This run uses the ASAP7 PDK with modified .lib files. The gates' delay, capacitance and power values were changed, so the results differ from those of the original ASAP7. The other PDK files (.lef, .gds, wire RC) are unchanged.

$ cat config.mk
export PLATFORM = asap7
export DESIGN_NAME = gcd_stein_param
export DESIGN_NICKNAME = d
export VERILOG_FILES = /design/src/rtl/gcd_stein_param.sv
export SDC_FILE = /design/constraint.sdc
export NUM_CORES = 1
export LEC_CHECK = 0
export ABC_CLOCK_PERIOD_IN_PS = 930
export BC_NLDM_LIB_FILES = /design/modified/asap7sc7p5t_AO_RVT_FF_nldm_211120.lib /design/modified/asap7sc7p5t_INVBUF_RVT_FF_nldm_220122.lib /design/modified/asap7sc7p5t_OA_RVT_FF_nldm_211120.lib /design/modified/asap7sc7p5t_SIMPLE_RVT_FF_nldm_211120.lib /design/modified/asap7sc7p5t_SEQ_RVT_FF_nldm_220123.lib
export BUFFER_PORTS_ARGS = -buffer_cell BUFx2_ASAP7_75t_R
export CORE_MARGIN = 1
export CORE_UTILIZATION = 40
export CORNER = BC
export DETAILED_ROUTE_END_ITERATION = 10
export GPL_TIMING_DRIVEN = 0
export PLACE_DENSITY_LB_ADDON = 0.25
export RECOVER_POWER = 100
export SLEW_MARGIN = 20
export SYNTH_ARGS = -nofsm -noshare
export SYNTH_HDL_FRONTEND = slang
export SYNTH_SLANG_ARGS = --single-unit
$ cat constraint.sdc
# times in ps, capacitances in fF
create_clock -name Clk -period 930 [get_ports Clk]
set_clock_uncertainty 20 [all_clocks]
set_input_delay 139.5 -clock Clk [delete_from_list [all_inputs] [get_ports Clk]]
set_output_delay 139.5 -clock Clk [all_outputs]
set_load 10 [all_outputs]
$ cat src/rtl/gcd_stein_param.sv
// Binary (Stein) GCD core: strips common factors of two in q_Sub, restores them in q_Mult.
// Start/Ack handshake, CEN single-step gating, one-hot state outputs, saturating cycle counter.
module gcd_stein_param #(
    parameter int WIDTH = 8,
    parameter int CNT_W = $clog2(WIDTH) + 1,
    parameter int CYC_W = 16
) (
    input  logic             Clk,
    input  logic             Reset,
    input  logic             CEN,
    input  logic             Start,
    input  logic             Ack,
    input  logic [WIDTH-1:0] Ain,
    input  logic [WIDTH-1:0] Bin,
    output logic [WIDTH-1:0] A,
    output logic [WIDTH-1:0] B,
    output logic [WIDTH-1:0] AB_GCD,
    output logic [CNT_W-1:0] i_count,
    output logic [CYC_W-1:0] Cycles,
    output logic             q_I,
    output logic             q_Sub,
    output logic             q_Mult,
    output logic             q_Done
);

    typedef enum logic [1:0] {S_I, S_SUB, S_MULT, S_DONE} state_t;

    state_t             state_q, state_d;
    logic [WIDTH-1:0]   a_q, a_d, b_q, b_d, gcd_q, gcd_d;
    logic [CNT_W-1:0]   cnt_q, cnt_d;
    logic [CYC_W-1:0]   cyc_q, cyc_d, cyc_inc;

    assign cyc_inc = (&cyc_q) ? cyc_q : cyc_q + 1'b1;

    always_comb begin
        state_d = state_q;
        a_d     = a_q;
        b_d     = b_q;
        gcd_d   = gcd_q;
        cnt_d   = cnt_q;
        cyc_d   = cyc_q;
        case (state_q)
            S_I: begin
                if (Start) begin
                    a_d     = Ain;
                    b_d     = Bin;
                    gcd_d   = '0;
                    cnt_d   = '0;
                    cyc_d   = '0;
                    state_d = S_SUB;
                end
            end
            S_SUB: begin
                cyc_d = cyc_inc;
                // Rule order matters: zero checks first, and A>B guards the subtraction.
                if (a_q == '0) begin
                    gcd_d   = b_q;
                    state_d = S_DONE;
                end else if (b_q == '0) begin
                    gcd_d   = a_q;
                    state_d = S_DONE;
                end else if (a_q == b_q) begin
                    gcd_d   = a_q;
                    state_d = (cnt_q == '0) ? S_DONE : S_MULT;
                end else if (!a_q[0] && !b_q[0]) begin
                    a_d   = a_q >> 1;
                    b_d   = b_q >> 1;
                    cnt_d = cnt_q + 1'b1;
                end else if (!a_q[0]) begin
                    a_d = a_q >> 1;
                end else if (!b_q[0]) begin
                    b_d = b_q >> 1;
                end else if (a_q > b_q) begin
                    a_d = a_q - b_q;
                end else begin
                    b_d = b_q - a_q;
                end
            end
            S_MULT: begin
                gcd_d = gcd_q << 1;
                cnt_d = cnt_q - 1'b1;
                cyc_d = cyc_inc;
                if (cnt_q == CNT_W'(1)) state_d = S_DONE;
            end
            S_DONE: begin
                if (Ack) state_d = S_I;
            end
            default: state_d = S_I;
        endcase
    end

    always_ff @(posedge Clk) begin
        if (Reset) begin
            state_q <= S_I;
            a_q     <= '0;
            b_q     <= '0;
            gcd_q   <= '0;
            cnt_q   <= '0;
            cyc_q   <= '0;
        end else if (CEN) begin
            state_q <= state_d;
            a_q     <= a_d;
            b_q     <= b_d;
            gcd_q   <= gcd_d;
            cnt_q   <= cnt_d;
            cyc_q   <= cyc_d;
        end
    end

    assign A       = a_q;
    assign B       = b_q;
    assign AB_GCD  = gcd_q;
    assign i_count = cnt_q;
    assign Cycles  = cyc_q;
    assign q_I     = (state_q == S_I);
    assign q_Sub   = (state_q == S_SUB);
    assign q_Mult  = (state_q == S_MULT);
    assign q_Done  = (state_q == S_DONE);

endmodule

$ cat asap7_excerpts/config.mk
# Some lines of asap7/config.mk
# The design's config.mk overrides what is set with ?=.
export DONT_USE_CELLS          = *x1p*_ASAP7* *xp*_ASAP7*
export DONT_USE_CELLS          += SDF* ICG*
export IO_PLACER_H             ?= M4
export IO_PLACER_V             ?= M5
export PLACE_DENSITY ?= 0.60
export MIN_ROUTING_LAYER       ?= M2
export MIN_CLK_ROUTING_LAYER   ?= M4
export MAX_ROUTING_LAYER       ?= M7
$ cat asap7_excerpts/tech.lef
# Some lines of asap7/lef/asap7_tech_1x_201209.lef
LAYER M1
  TYPE ROUTING ;
  DIRECTION VERTICAL ;
  PITCH 0.036 ;
  WIDTH 0.018 ;
END M1
LAYER M2
  TYPE ROUTING ;
  DIRECTION HORIZONTAL ;
  WIDTH 0.018 ;
  PITCH 0.045 0.036 ;
END M2
LAYER M3
  TYPE ROUTING ;
  DIRECTION VERTICAL ;
  PITCH 0.036 ;
  WIDTH 0.018 ;
END M3
LAYER M4
  TYPE ROUTING ;
  DIRECTION HORIZONTAL ;
  PITCH 0.048 ;
  WIDTH 0.024 ;
END M4
LAYER M5
  TYPE ROUTING ;
  DIRECTION VERTICAL ;
  PITCH 0.048 ;
  WIDTH 0.024 ;
END M5
LAYER M6
  TYPE ROUTING ;
  DIRECTION HORIZONTAL ;
  PITCH 0.064 ;
  WIDTH 0.032 ;
END M6
LAYER M7
  TYPE ROUTING ;
  DIRECTION VERTICAL ;
  PITCH 0.064 ;
  WIDTH 0.032 ;
  TYPE ROUTING ;
  DIRECTION VERTICAL ;
END M7
# Some lines of asap7/lef/asap7sc7p5t_28_R_1x_220121a.lef
SITE asap7sc7p5t
  CLASS CORE ;
  SIZE 0.054 BY 0.270 ;
END asap7sc7p5t
$ cat asap7_excerpts/setRC.tcl
# Some lines of asap7/setRC.tcl
# Resistance in kohm and capacitance in fF, per um of wire. Final timing uses extracted values instead.
set_layer_rc -layer M2 -resistance 4.62311E-02 -capacitance 1.84542E-01
set_layer_rc -layer M3 -resistance 3.63251E-02 -capacitance 1.53955E-01
set_layer_rc -layer M4 -resistance 2.03083E-02 -capacitance 1.89434E-01
set_layer_rc -layer M5 -resistance 1.93005E-02 -capacitance 1.71593E-01
set_layer_rc -layer M6 -resistance 1.18619E-02 -capacitance 1.76146E-01
set_layer_rc -layer M7 -resistance 1.25311E-02 -capacitance 1.47030E-01
set_wire_rc -signal -resistance 3.23151E-02 -capacitance 1.73323E-01
set_wire_rc -clock -resistance 5.13971E-02 -capacitance 1.44549E-01
$ cat asap7_excerpts/modified/cells.lib
/* Modified .lib (not the original ASAP7 values) */
/* Excerpt of the modified library that the flow read. Cells: for some kinds of gate, the type with
   the most total area after synthesis of the first run. Some cells of the worst setup path after
   layout of the first run are included. Delay tables are given for some arcs of that path, cut to
   the rows and columns near its slews and loads. Further tables are examples, with their first few
   index points only. All files have the units and conditions of the first. Everything else is left
   out. */
/* /design/modified/asap7sc7p5t_AO_RVT_FF_nldm_211120.lib (modified) */
library (asap7sc7p5t_AO_RVT_FF_nldm_211120) {
  delay_model : table_lookup;
  capacitive_load_unit (1,ff);
  leakage_power_unit : "1pW";
  time_unit : "1ps";
  voltage_unit : "1V";
  nom_voltage : 0.77;
  lu_table_template (delay_template_7x7_x1) {
    variable_1 : input_net_transition;
    variable_2 : total_output_net_capacitance;
  }
  cell (AO221x1_ASAP7_75t_R) {
    area : 0.1458;
    leakage_power () {
      value : 53.5675;
    }
    pin (Y) {
      direction : output;
      function : "(A1 * A2) + (B1 * B2) + (C)";
      max_capacitance : 46.08;
      timing () {
        related_pin : "A1";
        timing_sense : positive_unate;
        timing_type : combinational;
        cell_rise (delay_template_7x7_x1) {
          index_1 ("5, 10");
          index_2 ("0.72, 1.44, 2.88");
          values ( \
            "18.5027, 20.8772, 24.9577", \
            "19.7468, 22.1244, 26.217" \
          );
        }
      }
    }
    pin (A1) {
      direction : input;
      capacitance : 0.686961;
    }
    pin (A2) {
      direction : input;
      capacitance : 0.642178;
    }
    pin (B1) {
      direction : input;
      capacitance : 0.74727;
    }
    pin (B2) {
      direction : input;
      capacitance : 0.704238;
    }
    pin (C) {
      direction : input;
      capacitance : 0.70008;
    }
  }
}
/* /design/modified/asap7sc7p5t_INVBUF_RVT_FF_nldm_220122.lib (modified) */
library (asap7sc7p5t_INVBUF_RVT_FF_nldm_211120) {
  lu_table_template (delay_template_7x7_x1) {
    variable_1 : input_net_transition;
    variable_2 : total_output_net_capacitance;
  }
  cell (BUFx2_ASAP7_75t_R) {
    area : 0.0729;
    leakage_power () {
      value : 80.8901;
    }
    pin (Y) {
      direction : output;
      function : "A";
      max_capacitance : 92.16;
      timing () {
        related_pin : "A";
        timing_sense : positive_unate;
        timing_type : combinational;
        cell_rise (delay_template_7x7_x1) {
          index_1 ("10, 20, 40");
          index_2 ("11.52, 23.04, 46.08");
          values ( \
            "32.8257, 50.364, 85.311", \
            "35.9385, 53.4893, 88.4319", \
            "40.3905, 57.949, 92.8861" \
          );
        }
        cell_fall (delay_template_7x7_x1) {
          index_1 ("10, 20, 40, 80");
          index_2 ("5.76, 11.52");
          values ( \
            "24.186, 32.1669", \
            "27.7935, 35.7259", \
            "33.5586, 41.5952", \
            "41.508, 49.7671" \
          );
        }
      }
    }
    pin (A) {
      direction : input;
      capacitance : 0.502027;
    }
  }
  cell (INVx1_ASAP7_75t_R) {
    area : 0.04374;
    leakage_power () {
      value : 28.0499;
    }
    pin (Y) {
      direction : output;
      function : "!A";
      max_capacitance : 46.08;
      timing () {
        related_pin : "A";
        timing_sense : negative_unate;
        timing_type : combinational;
        cell_fall (delay_template_7x7_x1) {
          index_1 ("40, 80");
          index_2 ("2.88, 5.76, 11.52");
          values ( \
            "22.6201, 32.9724, 49.4973", \
            "29.0654, 43.1085, 64.1723" \
          );
        }
      }
    }
    pin (A) {
      direction : input;
      capacitance : 0.635856;
    }
  }
}
/* /design/modified/asap7sc7p5t_OA_RVT_FF_nldm_211120.lib (modified) */
library (asap7sc7p5t_OA_RVT_FF_nldm_211120) {
  lu_table_template (delay_template_7x7_x1) {
    variable_1 : input_net_transition;
    variable_2 : total_output_net_capacitance;
  }
  power_lut_template (power_template_7x7_x1) {
    variable_1 : input_transition_time;
    variable_2 : total_output_net_capacitance;
  }
  cell (OA211x2_ASAP7_75t_R) {
    area : 0.11664;
    leakage_power () {
      value : 70.3168;
    }
    pin (Y) {
      direction : output;
      function : "(A1 * B * C) + (A2 * B * C)";
      max_capacitance : 92.16;
      timing () {
        related_pin : "A1";
        timing_sense : positive_unate;
        timing_type : combinational;
        cell_rise (delay_template_7x7_x1) {
          index_1 ("5, 10");
          index_2 ("1.44, 2.88, 5.76");
          values ( \
            "14.7128, 16.9051, 20.5258", \
            "15.7918, 17.9113, 21.5494" \
          );
        }
      }
      internal_power () {
        related_pin : "C";
        when : "(!A1 * A2 * B)";
        rise_power (power_template_7x7_x1) {
          index_1 ("5, 10");
          index_2 ("1.44, 2.88");
          values ( \
            "0.208009, 0.213447", \
            "0.20608, 0.211334" \
          );
        }
      }
    }
    pin (A1) {
      direction : input;
      capacitance : 0.703516;
    }
    pin (A2) {
      direction : input;
      capacitance : 0.741545;
    }
    pin (B) {
      direction : input;
      capacitance : 0.568122;
    }
    pin (C) {
      direction : input;
      capacitance : 0.581439;
    }
  }
}
/* /design/modified/asap7sc7p5t_SIMPLE_RVT_FF_nldm_211120.lib (modified) */
library (asap7sc7p5t_SIMPLE_RVT_FF_nldm_250407) {
  lu_table_template (delay_template_7x7) {
    variable_1 : input_net_transition;
    variable_2 : total_output_net_capacitance;
  }
  power_lut_template (power_template_7x7) {
    variable_1 : input_transition_time;
    variable_2 : total_output_net_capacitance;
  }
  cell (AND3x1_ASAP7_75t_R) {
    area : 0.08748;
    cell_leakage_power : 41.2687;
    leakage_power () {
      value : 41.2687;
    }
    pin (Y) {
      direction : output;
      function : "(A * B * C)";
      max_capacitance : 46.08;
      timing () {
        related_pin : "A";
        timing_sense : positive_unate;
        timing_type : combinational;
        cell_rise (delay_template_7x7) {
          index_1 ("5, 10");
          index_2 ("0.72, 1.44, 2.88");
          values ( \
            "22.2878, 25.9102, 32.0955", \
            "24.0647, 27.6668, 33.8426" \
          );
        }
      }
    }
    pin (A) {
      direction : input;
      capacitance : 0.699055;
    }
    pin (B) {
      direction : input;
      capacitance : 0.655318;
    }
    pin (C) {
      direction : input;
      capacitance : 0.690596;
    }
  }
  cell (MAJx2_ASAP7_75t_R) {
    area : 0.13122;
    cell_leakage_power : 92.6681;
    leakage_power () {
      value : 92.6681;
    }
    pin (Y) {
      direction : output;
      function : "(A * B) + (A * C) + (B * C)";
      max_capacitance : 92.16;
      timing () {
        related_pin : "A";
        timing_sense : positive_unate;
        timing_type : combinational;
        cell_rise (delay_template_7x7) {
          index_1 ("5, 10");
          index_2 ("1.44, 2.88");
          values ( \
            "20.2624, 23.3973", \
            "22.0235, 25.1535" \
          );
        }
      }
    }
    pin (A) {
      direction : input;
      capacitance : 0.732699;
    }
    pin (B) {
      direction : input;
      capacitance : 1.38828;
    }
    pin (C) {
      direction : input;
      capacitance : 1.19554;
    }
  }
  cell (NAND2x1_ASAP7_75t_R) {
    area : 0.08748;
    cell_leakage_power : 80.3251;
    leakage_power () {
      value : 80.3251;
    }
    pin (Y) {
      direction : output;
      function : "(!A) + (!B)";
      max_capacitance : 46.08;
      timing () {
        related_pin : "B";
        timing_sense : negative_unate;
        timing_type : combinational;
        cell_rise (delay_template_7x7) {
          index_1 ("20, 40, 80");
          index_2 ("5.76, 11.52");
          values ( \
            "25.2686, 40.7025", \
            "32.2054, 47.7254", \
            "43.1407, 61.6795" \
          );
        }
      }
      internal_power () {
        related_pin : "B";
        rise_power (power_template_7x7) {
          index_1 ("5, 10");
          index_2 ("0.72, 1.44");
          values ( \
            "0.284891, 0.311478", \
            "0.259838, 0.282905" \
          );
        }
      }
    }
    pin (A) {
      direction : input;
      capacitance : 1.43504;
    }
    pin (B) {
      direction : input;
      capacitance : 1.43713;
    }
  }
  cell (NOR2x1_ASAP7_75t_R) {
    area : 0.08748;
    cell_leakage_power : 32.111;
    leakage_power () {
      value : 32.111;
    }
    pin (Y) {
      direction : output;
      function : "(!A * !B)";
      max_capacitance : 46.08;
      timing () {
        related_pin : "A";
        timing_sense : negative_unate;
        timing_type : combinational;
        cell_rise (delay_template_7x7) {
          index_1 ("5, 10");
          index_2 ("0.72, 1.44");
          values ( \
            "8.51189, 10.8817", \
            "10.0408, 12.4863" \
          );
        }
      }
    }
    pin (A) {
      direction : input;
      capacitance : 1.29643;
    }
    pin (B) {
      direction : input;
      capacitance : 1.31399;
    }
  }
  cell (OR3x1_ASAP7_75t_R) {
    area : 0.08748;
    cell_leakage_power : 49.5086;
    leakage_power () {
      value : 49.5086;
    }
    pin (Y) {
      direction : output;
      function : "(A) + (B) + (C)";
      max_capacitance : 46.08;
      timing () {
        related_pin : "A";
        timing_sense : positive_unate;
        timing_type : combinational;
        cell_rise (delay_template_7x7) {
          index_1 ("5, 10");
          index_2 ("0.72, 1.44");
          values ( \
            "13.081, 15.8066", \
            "14.9238, 17.6528" \
          );
        }
      }
    }
    pin (A) {
      direction : input;
      capacitance : 0.712528;
    }
    pin (B) {
      direction : input;
      capacitance : 0.668374;
    }
    pin (C) {
      direction : input;
      capacitance : 0.704432;
    }
  }
  cell (XNOR2x2_ASAP7_75t_R) {
    area : 0.16038;
    cell_leakage_power : 92.619;
    leakage_power () {
      value : 92.619;
    }
    pin (Y) {
      direction : output;
      function : "(A * B) + (!A * !B)";
      max_capacitance : 92.16;
      timing () {
        related_pin : "A";
        timing_sense : non_unate;
        timing_type : combinational;
        cell_rise (delay_template_7x7) {
          index_1 ("5, 10, 20");
          index_2 ("1.44, 2.88");
          values ( \
            "21.7721, 24.1528", \
            "22.9852, 25.3717", \
            "25.1085, 27.4919" \
          );
        }
      }
    }
    pin (A) {
      direction : input;
      capacitance : 1.10388;
    }
    pin (B) {
      direction : input;
      capacitance : 1.03463;
    }
  }
}
/* /design/modified/asap7sc7p5t_SEQ_RVT_FF_nldm_220123.lib (modified) */
library (asap7sc7p5t_SEQ_RVT_FF_nldm_220123) {
  lu_table_template (delay_template_7x7) {
    variable_1 : input_net_transition;
    variable_2 : total_output_net_capacitance;
  }
  power_lut_template (passive_power_template_7x1) {
    variable_1 : input_transition_time;
  }
  cell (DFFHQNx1_ASAP7_75t_R) {
    area : 0.2916;
    leakage_power () {
      value : 90.4188;
    }
    pin (QN) {
      direction : output;
      function : "IQN";
      max_capacitance : 46.08;
      timing () {
        related_pin : "CLK";
        timing_sense : non_unate;
        timing_type : rising_edge;
        cell_rise (delay_template_7x7) {
          index_1 ("20, 40");
          index_2 ("1.44, 2.88, 5.76");
          values ( \
            "36.278, 41.0702, 49.0941", \
            "39.5445, 44.335, 52.358" \
          );
        }
      }
    }
    pin (CLK) {
      direction : input;
      capacitance : 0.50113;
      internal_power () {
        when : "(!D * !QN)";
        fall_power (passive_power_template_7x1) {
          index_1 ("5, 10");
          values ( \
            "0.510957, 0.506832" \
          );
        }
      }
    }
    pin (D) {
      direction : input;
      capacitance : 0.596496;
    }
    ff (IQN,IQNN) {
      clocked_on : "CLK";
      next_state : "!D";
    }
  }
}
# results with the modified .lib
# Word level (Yosys, flattened, before mapping)
# Cells that the tools add are included.
[word_totals] regBits=46 latchBits=0 ram_bits=0 mem_bits_ro=0 input_bits=21 out_inout_bits=48 wordCells=92 mem_count=0
[op_classes] n_addsub=5 mul=0 n_div=0 order_cmp=1 eq_ne=18 shifts=0 mux=40 n_bitwise=0 n_reduce_logical=20
[op_table] cell="$mux W8" count=20
[op_table] cell="$mux W16" count=2
[op_table] cell="$pmux W16 S2" count=1
[op_table] cell="$pmux W8 S2" count=2
[op_table] cell="$pmux W8 S3" count=1
[op_table] cell="$mux W4" count=5
[op_table] cell="$add A16 B1 Y16 const B" count=1
[op_table] cell="$logic_not A8 Y1" count=2
[op_table] cell="$reduce_and A16 Y1" count=1
[op_table] cell="$reduce_and A8 Y1" count=2
[op_table] cell="$sub A8 B8 Y8" count=2
[op_table] cell="$reduce_and A7 Y1" count=2
[op_table] cell="$mux W2" count=6
[op_table] cell="$ne A2 B2 Y1 const B" count=6
[op_table] cell="$pmux W4 S3" count=1
[op_table] cell="$eq A8 B8 Y1" count=1
[op_table] cell="$gt A8 B8 Y1" count=1
[op_table] cell="$ne A4 B2 Y1 const B" count=2
[op_table] cell="$pmux W2 S4" count=1
[op_table] cell="$reduce_and A4 Y1" count=2
[op_table] cell="$reduce_and A6 Y1" count=1
[op_table] cell="$reduce_and A5 Y1" count=1
[op_table] cell="$add A4 B1 Y4 const B" count=1
[op_table] cell="$eq A2 B2 Y1 const B" count=2
[op_table] cell="15 further kinds" count=18

# Logic depth before layout (Yosys ltp)
# Gate-level depths: netlist of the first run.
[depth] depth_word=9 ltp_mapped=10 ltp_nobuf=9

# Least setup slack after synthesis of the first run
# Ideal clock, no wire load.
[synth_timing] path_type="in2reg" startpoint="input port Start" endpoint="register cyc_q[15] (netlist: Cycles[15])" setup_time_ps=13.4 arrival_time_ps=361.8 t_required_ps=896.6 setup_slack_ps=534.8 path_stages=8 path_buffers=1 path_cell_list="INVx1 AO21x2 OR5x1 OR3x1 BUFx6f OR4x1 XNOR2x1 AND2x4"
[synth_via] elab_chain_cells=2
[synth_lines] item="start, declared" line_no="11" rtl="input logic Start,"
[synth_lines] item="$ne A2 B2 Y1 (no line)"
[synth_lines] item="$reduce_and A4 Y1 (no line)"
[synth_lines] item="end signal, assigned" line_no="106" rtl="cyc_q <= cyc_d;"
[synth_lines] item="end, declared" line_no="31" rtl="logic [CYC_W-1:0] cyc_q, cyc_d, cyc_inc;"
# Every way passes these cells.
# A chain may end at the register's enable or synchronous reset.

# Worst setup path after layout of the first run
[layout_timing] startpoint="register state_q[0]" endpoint="output port q_Sub"
[layout_via] elab_chain_cells=1
[layout_lines] item="start, declared" line_no="28" rtl="state_t state_q, state_d;"
[layout_lines] item="start signal, assigned" line_no="101" rtl="state_q <= state_d;"
[layout_lines] item="$eq A2 B1 Y1" line_no="116" rtl="assign q_Sub = (state_q == S_SUB);"
[layout_lines] item="end, declared" line_no="21" rtl="output logic q_Sub,"
# Every way passes these cells.

# The excerpt's cells in the synthesized netlist of the first run
[synth_cells_by_type] lib_cell="DFFHQNx1" count=46 total_area_um2=13.414
[synth_cells_by_type] lib_cell="OA211x2" count=33 total_area_um2=3.849
[synth_cells_by_type] lib_cell="NAND2x1" count=40 total_area_um2=3.499
[synth_cells_by_type] lib_cell="XNOR2x2" count=20 total_area_um2=3.208
[synth_cells_by_type] lib_cell="BUFx2" count=35 total_area_um2=2.552
[synth_cells_by_type] lib_cell="INVx1" count=57 total_area_um2=2.493
[synth_cells_by_type] lib_cell="AND3x1" count=27 total_area_um2=2.362
[synth_cells_by_type] lib_cell="AO221x1" count=12 total_area_um2=1.750
[synth_cells_by_type] lib_cell="OR3x1" count=16 total_area_um2=1.400
[synth_cells_by_type] lib_cell="NOR2x1" count=7 total_area_um2=0.612
[synth_cells_by_type] lib_cell="MAJx2" count=2 total_area_um2=0.262
[synth_cells_by_type] lib_cell="other types (32)" count=150 total_area_um2=18.181
[synth_cells_by_type] lib_cell="all cells" count=445 total_area_um2=53.582

# Cell delays on the worst setup path of the routed design of the first run
# With extracted wires. A load is pins plus wire; the timer also models wire resistance, so a delay can differ from the table's value at that load.
[layout_launch] path_type="reg2out" launch_clock_arrival_ps=48.8
[layout_path_arcs] lib_cell="DFFHQNx1" arc="CLK to QN" edges="rise to rise" wire_delay_in_ps=0.0 input_slew_ps=20.3 fanout=2 load_cap_fF=3.55 cell_delay_ps=42.9
[layout_path_arcs] lib_cell="BUFx2" arc="A to Y" edges="rise to rise" wire_delay_in_ps=0.2 input_slew_ps=26.7 fanout=10 load_cap_fF=11.67 cell_delay_ps=37.1
[layout_path_arcs] lib_cell="INVx1" arc="A to Y" edges="rise to fall" wire_delay_in_ps=0.4 input_slew_ps=45.2 fanout=4 load_cap_fF=3.94 cell_delay_ps=27.3
[layout_path_arcs] lib_cell="NAND2x1" arc="B to Y" edges="fall to rise" wire_delay_in_ps=0.3 input_slew_ps=36.4 fanout=9 load_cap_fF=9.38 cell_delay_ps=40.4
[layout_path_arcs] lib_cell="INVx1" arc="A to Y" edges="rise to fall" wire_delay_in_ps=0.5 input_slew_ps=66.1 fanout=5 load_cap_fF=3.78 cell_delay_ps=30.7
[layout_path_arcs] lib_cell="BUFx2" arc="A to Y" edges="fall to fall" wire_delay_in_ps=0.3 input_slew_ps=41.1 fanout=10 load_cap_fF=9.74 cell_delay_ps=38.7
[layout_path_arcs] lib_cell="BUFx2" arc="A to Y" edges="fall to fall" wire_delay_in_ps=1.7 input_slew_ps=34.3 fanout=1 load_cap_fF=10.14 cell_delay_ps=37.4
[layout_capture] arrival_time_ps=307.5 t_required_ps=770.5 setup_slack_ps=463.0

# results with the modified .lib
==> results of run 1 <==
-- cell usage after synthesis, drive strengths merged, types with 2 or more instances --
cell	n
AOI21	4
MAJ	2
AO32	2
AOI211	8
AO22	6
XOR2	5
OR5	5
OR4	9
AND5	3
AND3	27
BUF	40
DFFHQN	46
NOR2	7
AND2	21
AO21	19
OR2	5
AOI22	5
OR3	16
AND4	9
AO221	12
OAI21	12
XNOR2	22
NAND2	42
OA211	33
OA21	10
INV	58
OA31	2
OA222	7
-- per-layer routing --
| metal | share of wire, % | vias up | routed length [um] | global-route usage [%] |
|---|---|---|---|---|
| M1 | - | 1721 | - | - |
| M2 | 40 | 2399 | 517 | 20.36 |
| M3 | 46 | 322 | 595 | 16.40 |
| M4 | 11 | 45 | 138 | 2.813 |
| M5 | 3.3 | 0 | 43 | 2.618 |
| M6 | 0 | 0 | 0 | 0 |
| M7 | 0 | - | 0 | 0 |
-- layout make-up --
type / count / area share (%)
Clock buffer: 7 / 1.069
Inverter: 58 / 4.135
Multi-Input combinational cell: 301 / 56.11
Timing Repair Buffer: 68 / 8.080
Sequential cell: 46 / 21.86
Buffer: 40 / 4.753
Tap cell: 84 / 3.992
-- worst max-delay path, cell delays in order, from the launching register on --
cell and delay [ps]:
DFFHQNx1 43, BUFx2 37, INVx1 27, NAND2x1 40
INVx1 31, BUFx2 39, BUFx2 37
-- report_power, final --
part           internal (W)  switching, W
Combinational     0.0000844      0.000129
Clock             0.0000162     0.0000231
Sequential        0.0000599    0.00000343
-- per-stage QoR --
step / std cells / power [W] / hold slack, ps / instance area [um^2]
global route: 604 / 0.0003258 / 24.34 / 61.35
floorplan: 445 / 0.0002518 / 20.30 / 53.58
global placement: 597 / 0.0002774 / 21.77 / 60.99
CTS: 604 / 0.0003167 / 22.40 / 61.64
detailed placement: 597 / 0.0002782 / 21.87 / 60.99
finish: 604 / 0.0003158 / 22.37 / 61.35
-- sequential cells by signal, summed over array words and instances, names as in the netlist --
| name | flops |
|---|---|
| AB_GCD | 8 |
| state_q | 2 |
| A | 8 |
| i_count | 4 |
| Cycles | 16 |
| B | 8 |
-- final timing paths --
kind                           startpoint  depth (start not counted)                       to  slack, ps
setup / recovery  state_q[0]$_SDFFE_PP0P_                          6                    q_Sub        463
hold / removal     AB_GCD[0]$_SDFFE_PP0P_                          1   AB_GCD[0]$_SDFFE_PP0P_         22
setup reg to reg  state_q[0]$_SDFFE_PP0P_                         10  i_count[1]$_SDFFE_PP0P_        571
hold reg to reg    AB_GCD[0]$_SDFFE_PP0P_                          1   AB_GCD[0]$_SDFFE_PP0P_         22
-- logic make-up (layout without fill, tap and decap cells) --
kind of cell	count (synthesis)	count (layout)	synth area share [%]
DFF	46	46	25.03
adders and majority gates	3	3	0.8707
xor gates and xnor gates	27	27	8.136
AOI/OAI and AO/OA	125	125	29.90
and+or+nand+nor	146	146	25.47
buffers and inverters	98	173	10.59
==> results by group, run 1 <==
Run status
  • Status: complete, no violations

Routing
  • Via/cell ratio: 7.429
  • DR iter-0 viols: 96
  • DRC Markers: 0
  • Detailed-router iteration count before antenna repair: 4
  • ANT nets after route: 0
  • Via count: 4,487
  • Post-Route WL: 1295 um
  • Wire length per cell: 2.144 um

Timing
  • Min Tclk post-route: 467.0 ps
  • Max-Slew Margin vs Limit: 75.09%
  • Max Clk Rate: 2.141 GHz
  • Slew Viols, Final: 0
  • RSZ-0062 raised after global routing: no
  • Fin worst setup slack: 463.0 ps
  • Least-Margin Pin Slew: 79.71 ps
  • # setup viols final: 0
  • Final hold vios: 0
  • Tcrit/Tclk final: 50.22%
  • Setup tns final: 0 ps

Clock tree
  • CTS buffer count: 5
  • Clk Latency, worst-skew pair: 50 ps
  • Hold Buf Count CTS: 0
  • Clk pin slew, worst setup/hold paths: 21 ps
  • CTS H-tree lvls: 2
  • Cts repair resizes: 0
  • Clk sinks: 46
  • CTS tree: done
  • CTS Root Cell: BUFx4
  • CTS max path bufs: 2
  • Setup Fix Bufs, Post-CTS: 0

Final layout
  • Fillers: 716
  • Nets@finish: 542
  • Diodes inserted: 0
  • Area Overhead vs Synth: 14.50%
  • Commonest non-fill, non-tap cell in the layout: BUFx2
  • Share of cells above drive strength 1: 43.08%
  • Multi-input logic area: 34.42 um^2
  • Most frequent cells in the layout: BUFx2 (110), INVx1 (58), DFFHQNx1 (46), NAND2x1 (41), OA211x2 (33)
  • Final Util: 47.04%
  • FF/Latch Area: 13.41 um^2

Yosys
  • Top_reg_cell synth: DFFHQNx1
  • Syn avg cell area: 0.1204 um^2
  • Ys Warns: 1
  • Syn_nets: 467
  • Synth area leaders: DFFHQNx1 (25%), OA211x2 (7.2%), NAND2x1 (6.5%)
  • Count of cell types in the netlist: 43
  • Synth area leader: DFFHQNx1
  • Ys async rst share: 0%
  • Share of the synthesized area in the top cell type: 25.03%
  • Post-Synthesis Cells: 445
  • #FFs+latches synth: 46
  • Seq/Total Area, Yosys: 25.03%
  • Synthesized area: 53.58 um^2

Floorplan
  • Initial Util: 41.08%
  • Full die area: 184.2 um^2
  • Core ar.: 130.4 um^2
  • Height of the die: 13.57 um
  • Num ports: 69
  • FP Rows: 42
  • Die Width: 13.57 um

Setup path
  • Worst Path Required: 771 ps
  • CP endpoint kind: output pin
  • Worst EP arrival: 308 ps
  • Setup Crit Path Kind: reg -> out
  • Crit-path max FO: 10
  • Startpoint types: flop

GRT
  • GRT Overall Usage: 8.627%
  • Global-route wire length before repair: 2010 um
  • Vias in the first global route: 4,142
  • GRT Residual Overflow: 0
  • Largest net degree at the start of global routing: 13

Placement
  • Pre-CTS WS: 507.2 ps
  • DP HPWL: 992.1 um
  • Routability cong.: 0.6106
  • Buffers on Ports: 68

Power and ir drop
  • Pwr Density: 5148 nW/um^2
  • Peak supply drop: 1287 uV
  • LEAKAGE: 28.29 nW

Job
  • Max Cap Viol: 0

Hold path
  • HP Class: reg -> reg
Power figures use the tool's default switching activity.
==> inputs of run 2 (changes only) <==
ABC_CLOCK_PERIOD_IN_PS = 400   (was 930)
clock period = 400 ps   (was 930 ps; I/O delays follow)
# results with the modified .lib
==> run 2 against run 1 <==
  * Sequential cell count unchanged
  * Count of clock-buffer cells in the layout unchanged
  * Highest routed layer unchanged
  * Critical path type unchanged
  * Worst setup slack worse by 430 ps
  * Largest cell class unchanged
  * Largest power group unchanged
==> results by group, run 2 (same netlist as run 1, synthesis figures left out) <==
Routing
  • M3 WL: 593 um (-0.34%)
  • Via/cell ratio: 7.396 (-0.45%)
  • Detailed-router iteration count before antenna repair: 5 (+1)
  • DR iter-0 viols: 101 (+5.2%)
  • DRC Markers: 0 (unchanged)
  • M4 wire length: 141 um (+2.2%)
  • DRT M2 WL: 516 um (-0.19%)
  • Post-Route WL: 1295 um (unchanged)
  • Via count: 4,467 (-0.45%)
  • Wire length per cell: 2.144 um (unchanged)
  • ANT nets after route: 0 (unchanged)

Clock tree
  • CTS tree: done
  • Clk Latency, worst-skew pair: 51 ps (about the same)
  • CTS buffer count: 5 (unchanged)
  • Cts repair resizes: 0 (unchanged)
  • Clk sinks: 46 (unchanged)
  • Setup Fix Bufs, Post-CTS: 0 (unchanged)
  • CTS H-tree lvls: 2 (unchanged)
  • CTS Root Cell: BUFx4
  • Hold Buf Count CTS: 0 (unchanged)
  • CTS max path bufs: 2 (unchanged)
  • Clk pin slew, worst setup/hold paths: 22 ps (about the same)

Final layout
  • Commonest non-fill, non-tap cell in the layout: BUFx2
  • Finished Cell Area: 61.43 um^2 (+0.12%)
  • Max reg flops: 16 (unchanged)
  • Area Overhead vs Synth: 14.64%
  • Nets@finish: 542 (unchanged)
  • Share of cells above drive strength 1: 43.08% (unchanged)
  • Diodes inserted: 0 (unchanged)
  • Most frequent cells in the layout: BUFx2 (109), INVx1 (58), DFFHQNx1 (46), NAND2x1 (41), OA211x2 (33)
  • Non-Filler Instances: 604 (unchanged)

GRT
  • Vias in the first global route: 4,142 (unchanged)
  • M4 Usage GRT: 2.813% (unchanged)
  • Grt peak-use layer: M2
  • GRT Residual Overflow: 0 (unchanged)
  • GRT Overall Usage: 8.627% (unchanged)
  • Global-route wire length before repair: 2010 um (unchanged)
  • Largest net degree at the start of global routing: 13 (unchanged)
  • Routing usage on M2: 20.36% (unchanged)
  • M3 GRT Util: 16.40% (unchanged)

Placement
  • Placed standard-cell area: 60.99 um^2 (unchanged)
  • Dpl cells: 597 (unchanged)
  • Routability cong.: 0.6106 (unchanged)
  • DP HPWL: 992.1 um (unchanged)
  • Buffers on Ports: 68 (unchanged)

Setup path
  • Reg-to-Reg Start: state_q[1]$_SDFFE_PP0P_
  • Startpoint types: flop
  • CP endpoint kind: output pin
  • R2R depth: 9 (-1)
  • Worst EP arrival: 287 ps (-21 ps)
  • Setup Crit Path Kind: reg -> out
  • Critical Path Sink: q_Sub
  • Worst setup path startpoint: state_q[0]$_SDFFE_PP0P_
  • Reg-to-reg setup timing slack: 54 ps (-517 ps)
  • Worst flop-to-flop path endpoint: Cycles[12]$_SDFFE_PP0P_
  • Worst Path Required: 320 ps (-450 ps)
  • Crit-path max FO: 10 (unchanged)

Job
  • Max Cap Viol: 0 (unchanged)

Hold path
  • HP Class: in -> reg
  • Worst hold stages: 3 (+2)

Floorplan
  • Num ports: 69 (unchanged)
  • Height of the die: 13.57 um (unchanged)
  • Die Width: 13.57 um (unchanged)
  • Full die area: 184.2 um^2 (unchanged)
  • Core ar.: 130.4 um^2 (unchanged)
  • FP Rows: 42 (unchanged)
  • Initial Util: 41.08% (unchanged)

Timing
  • Setup tns final: 0 ps (unchanged)
  • Slew Viols, Final: 0 (unchanged)
  • Max Clk Rate: 2.728 GHz
  • RSZ-0062 raised after global routing: no
  • Tcrit/Tclk final: 91.63%
  • Max-Slew Margin vs Limit: 75.65% (+0.56 points)
  • Final hold vios: 0 (unchanged)
  • Min Tclk post-route: 366.5 ps
  • Least-Margin Pin Slew: 77.91 ps (-1.792 ps)
  • # setup viols final: 0 (unchanged)

Power and ir drop
  • Flop pwr share: 20.0% (about the same)
  • Net Sw Frac: 49.18% (about the same)
  • Combinational fraction of design power: 67.5% (about the same)
  • Peak supply drop: 2988 uV (+130%)
  • Switching power of the nets: 0.0003616 W (+130%)
  • Internal: 0.0003736 W (+130%)
  • LEAKAGE: 28.42 nW (+0.44%)
  • Pwr Density: 11,970 nW/um^2 (+130%)
  • Clk pwr share: 12.5% (about the same)

Run status
  • Status: complete, no violations
-- run 2: cell count changes in the layout (fill, tap and decap cells not counted) --
cell	before	now
BUFx2	110	109
BUFx6f	0	1
-- run 2: critical path, cell delays in order, from the launching register on --
cell and delay (ps):
DFFHQNx1 45, BUFx6f 25, INVx1 20, NAND2x1 37
INVx1 31, BUFx2 39, BUFx2 37
-- run 2: per-layer routing --
metal / vias up / part of all wire, %
M3: 335 / 46
M6: 0 / 0
M4: 49 / 11
M2: 2362 / 40
M7: - / 0
M5: 0 / 3.4
M1: 1721 / -
-- run 2: worst min path at each step --
stage                                         to                   start  slack, ps
after floorplan           AB_GCD[0]$_SDFFE_PP0P_  AB_GCD[0]$_SDFFE_PP0P_         20
after global placement    AB_GCD[0]$_SDFFE_PP0P_  AB_GCD[0]$_SDFFE_PP0P_         22
after detailed placement  AB_GCD[0]$_SDFFE_PP0P_  AB_GCD[0]$_SDFFE_PP0P_         22
after CTS                      A[7]$_SDFFE_PP0P_                  Ain[7]         18
after global routing           B[7]$_SDFFE_PP0P_                  Bin[7]         17
final                          B[7]$_SDFFE_PP0P_                  Bin[7]         19
-- run 2: cell type report --
type                       instances  area [um^2]
clock buffer                       7       0.6561
tap                               84        2.449
sequential                        46        13.41
fill                             715        69.01
inverter                          58        2.537
buffer                            40        2.989
timing repair buffer              68        4.957
multi-input combinational        301        34.42
-- run 2: power by group through the flow --
stage               registers (W)  logic, W  clock network, W
finish                   0.000147  0.000496         0.0000916
global placement         0.000152  0.000493                 0
floorplan                0.000151  0.000434                 0
global route             0.000148  0.000511         0.0000987
detailed placement       0.000152  0.000494                 0
CTS                      0.000147  0.000496         0.0000932
-- run 2: per-stage QoR --
| stage | util, % | power [W] | hold WS [ps] | worst slack, ps |
|---|---|---|---|---|
| final | 47.09 | 0.0007353 | 18.75 | 33.49 |
| after global placement | 46.76 | 0.0006450 | 21.77 | 58.45 |
| after floorplan | - | 0.0005854 | 20.30 | 52.48 |
| after CTS | 47.26 | 0.0007364 | 17.60 | 44.30 |
| after global routing | 47.09 | 0.0007583 | 17.07 | 21.85 |
| after detailed placement | 46.76 | 0.0006467 | 21.87 | 56.74 |
==> inputs of run 3 (changes only) <==
GPL_TIMING_DRIVEN = 1   (was 0)
# results with the modified .lib
==> run 3 against run 2 <==
  * Total power is 1.6% lower
  * Worst setup slack better by 6.4 ps
  * Cell area is 3.2% lower
  * First-iteration DRC count is 33% lower
  * Die area stayed put
  * Sequential share of layout area is 0.73 points higher
  * Critical path depth is 1 lower
  * Wire length is 5.5% lower
  * Register-to-register slack worse by 8 ps
  * Sequential cell count stayed put
  * Maximum frequency is 1.8% higher
  * Largest cell class unchanged
==> results by group, run 3 (same netlist as run 1, synthesis figures left out) <==
Final layout
  • Max reg flops: 16 (unchanged)
  • Multi-input logic area: 34.48 um^2 (+0.17%)
  • Share of cells above drive strength 1: 40.04% (-3.0 points)
  • Commonest non-fill, non-tap cell in the layout: BUFx2
  • Nets@finish: 513 (-5.4%)
  • Most frequent cells in the layout: BUFx2 (76), INVx1 (58), DFFHQNx1 (46), NAND2x1 (40), OA211x2 (33)
  • Final Util: 45.57% (-1.5 points)
  • Area Overhead vs Synth: 10.94%
  • Fillers: 725 (+1.4%)
  • FF/Latch Area: 13.41 um^2 (unchanged)
  • Diodes inserted: 0 (unchanged)

Timing
  • Hold slack: 17.80 ps (-0.9425 ps)
  • Least-Margin Pin Slew: 109.6 ps (+31.65 ps)
  • Slew Viols, Final: 0 (unchanged)
  • # setup viols final: 0 (unchanged)
  • Max-Slew Margin vs Limit: 65.76% (-9.9 points)
  • Max Clk Rate: 2.777 GHz (+1.8%)
  • Min Tclk post-route: 360.1 ps (-6.412 ps)
  • Setup tns final: 0 ps (unchanged)
  • Final hold vios: 0 (unchanged)
  • RSZ-0062 raised after global routing: no
  • Tcrit/Tclk final: 90.02% (-1.6 points)

Floorplan
  • Num ports: 69 (unchanged)
  • Die Width: 13.57 um (unchanged)
  • Initial Util: 41.08% (unchanged)
  • Height of the die: 13.57 um (unchanged)
  • FP Rows: 42 (unchanged)
  • Core ar.: 130.4 um^2 (unchanged)
  • Full die area: 184.2 um^2 (unchanged)

Setup path
  • Buffers & Inverters on Critical Path: 4 (-1)
  • CP endpoint kind: output pin
  • Crit-path cells: BUFx2 -> INVx1 -> NAND2x1 -> INVx1 -> BUFx2
  • Crit-path max FO: 12 (+2)
  • Worst Path Required: 320 ps (about the same)
  • Critical Path Slowest Stage Cell: DFFHQNx1
  • Critical path's top delay family: buffers and inverters
  • Setup Crit Path Kind: reg -> out
  • Max incr delay on CP: 50 ps (+5 ps)
  • Startpoint types: flop
  • Worst EP arrival: 280 ps (-6 ps)

Power and ir drop
  • Peak supply drop: 2641 uV (-12%)
  • Pwr Density: 12,170 nW/um^2 (+1.7%)
  • LEAKAGE: 26.49 nW (-6.8%)
  • Overall power: 0.0007236 W (-1.6%)

Placement
  • DP HPWL: 912.7 um (-8.0%)
  • Buffers on Ports: 68 (unchanged)
  • Routability cong.: 0.5902 (-3.3%)

Clock tree
  • CTS Root Cell: BUFx4
  • Setup Fix Bufs, Post-CTS: 0 (unchanged)
  • Hold Buf Count CTS: 0 (unchanged)
  • CTS H-tree lvls: 2 (unchanged)
  • CTS buffer count: 5 (unchanged)
  • Clk sinks: 46 (unchanged)
  • Cts repair resizes: 0 (unchanged)
  • Clk pin slew, worst setup/hold paths: 23 ps (about the same)
  • CTS tree: done
  • Clk Latency, worst-skew pair: 50 ps (about the same)
  • CTS max path bufs: 2 (unchanged)

GRT
  • Grt peak-use layer: M2
  • Global-route wire length before repair: 1922 um (-4.4%)
  • M3 GRT Util: 15.40% (-1.0 points)
  • Routing usage on M2: 19.72% (-0.64 points)
  • M4 Usage GRT: 2.637% (-0.18 points)
  • Vias in the first global route: 3,950 (-4.6%)
  • GRT Residual Overflow: 0 (unchanged)
  • GRT Overall Usage: 8.070% (-0.56 points)
  • Largest net degree at the start of global routing: 36 (+23)

Routing
  • Post-Route WL: 1224 um (-5.5%)
  • DRC Markers: 0 (unchanged)
  • Wire length per cell: 2.125 um (-0.89%)
  • ANT nets after route: 0 (unchanged)
  • Detailed-router iteration count before antenna repair: 4 (-1)
  • DR iter-0 viols: 68 (-33%)
  • Via count: 4,299 (-3.8%)
  • Via/cell ratio: 7.464 (+0.92%)

Job
  • Max Cap Viol: 0 (unchanged)

Run status
  • Status: complete, no violations

Hold path
  • HP Class: in -> reg
==> run 3: changes by cell type in the layout (fill, tap and decap cells not counted) <==
cell | before | now
NAND2x1 | 41 | 40
BUFx2 | 109 | 76
BUFx6f | 1 | 0
NAND2x2 | 1 | 2
BUFx3 | 0 | 4
INVx2 | 0 | 1
INVx5 | 0 | 1
==> run 3: worst paths after layout <==
path                      startpoint  cells after the start  slack (ps)                 endpoint
max          state_q[1]$_SDFFE_PP0P_                      5          40                   q_Mult
min                            Reset                      2          18   AB_GCD[0]$_SDFFE_PP0P_
max reg2reg  state_q[1]$_SDFFE_PP0P_                      8          47  Cycles[12]$_SDFFE_PP0P_
min reg2reg   AB_GCD[0]$_SDFFE_PP0P_                      1          23   AB_GCD[0]$_SDFFE_PP0P_
==> run 3: final cells by class <==
cell class / instances / area share (%)
Multi-Input combinational cell: 301 / 58.01
Clock buffer: 6 / 0.9811
Inverter: 58 / 4.268
Sequential cell: 46 / 22.57
Timing Repair Buffer: 79 / 9.787
Tap cell: 84 / 4.121
Clock inverter: 2 / 0.2698
==> run 3: worst reg2reg max path, stage delays in order, from the launching register on <==
cell and delay, ps:
DFFHQNx1 48, NAND2x2 19, INVx1 20, AO21x1 30, OR5x1 61, OR3x1 61
OR4x1 54, XNOR2x1 14, AND2x4 21
==> run 3: per-stage QoR <==
step                      instances  worst slack (ps)  cell area [um^2]
final                           576             39.90             59.44
after floorplan                 445             52.48             53.58
after global placement          568             49.59             58.84
after detailed placement        568             45.25             58.84
after global routing            576             28.05             59.44
after CTS                       576             50.16             59.59
==> run 3: where the power goes <==
group          internal [W]  switching, W  total (W)
Clock             0.0000362     0.0000584  0.0000946
Sequential         0.000139     0.0000361   0.000175
Combinational      0.000187      0.000267   0.000454
==> run 3: routing by layer <==
layer	vias to the layer above	wire length (um)
M5	0	30
M2	2340	517
M4	37	113
M7	-	0
M3	256	563
M1	1666	-
M6	0	0
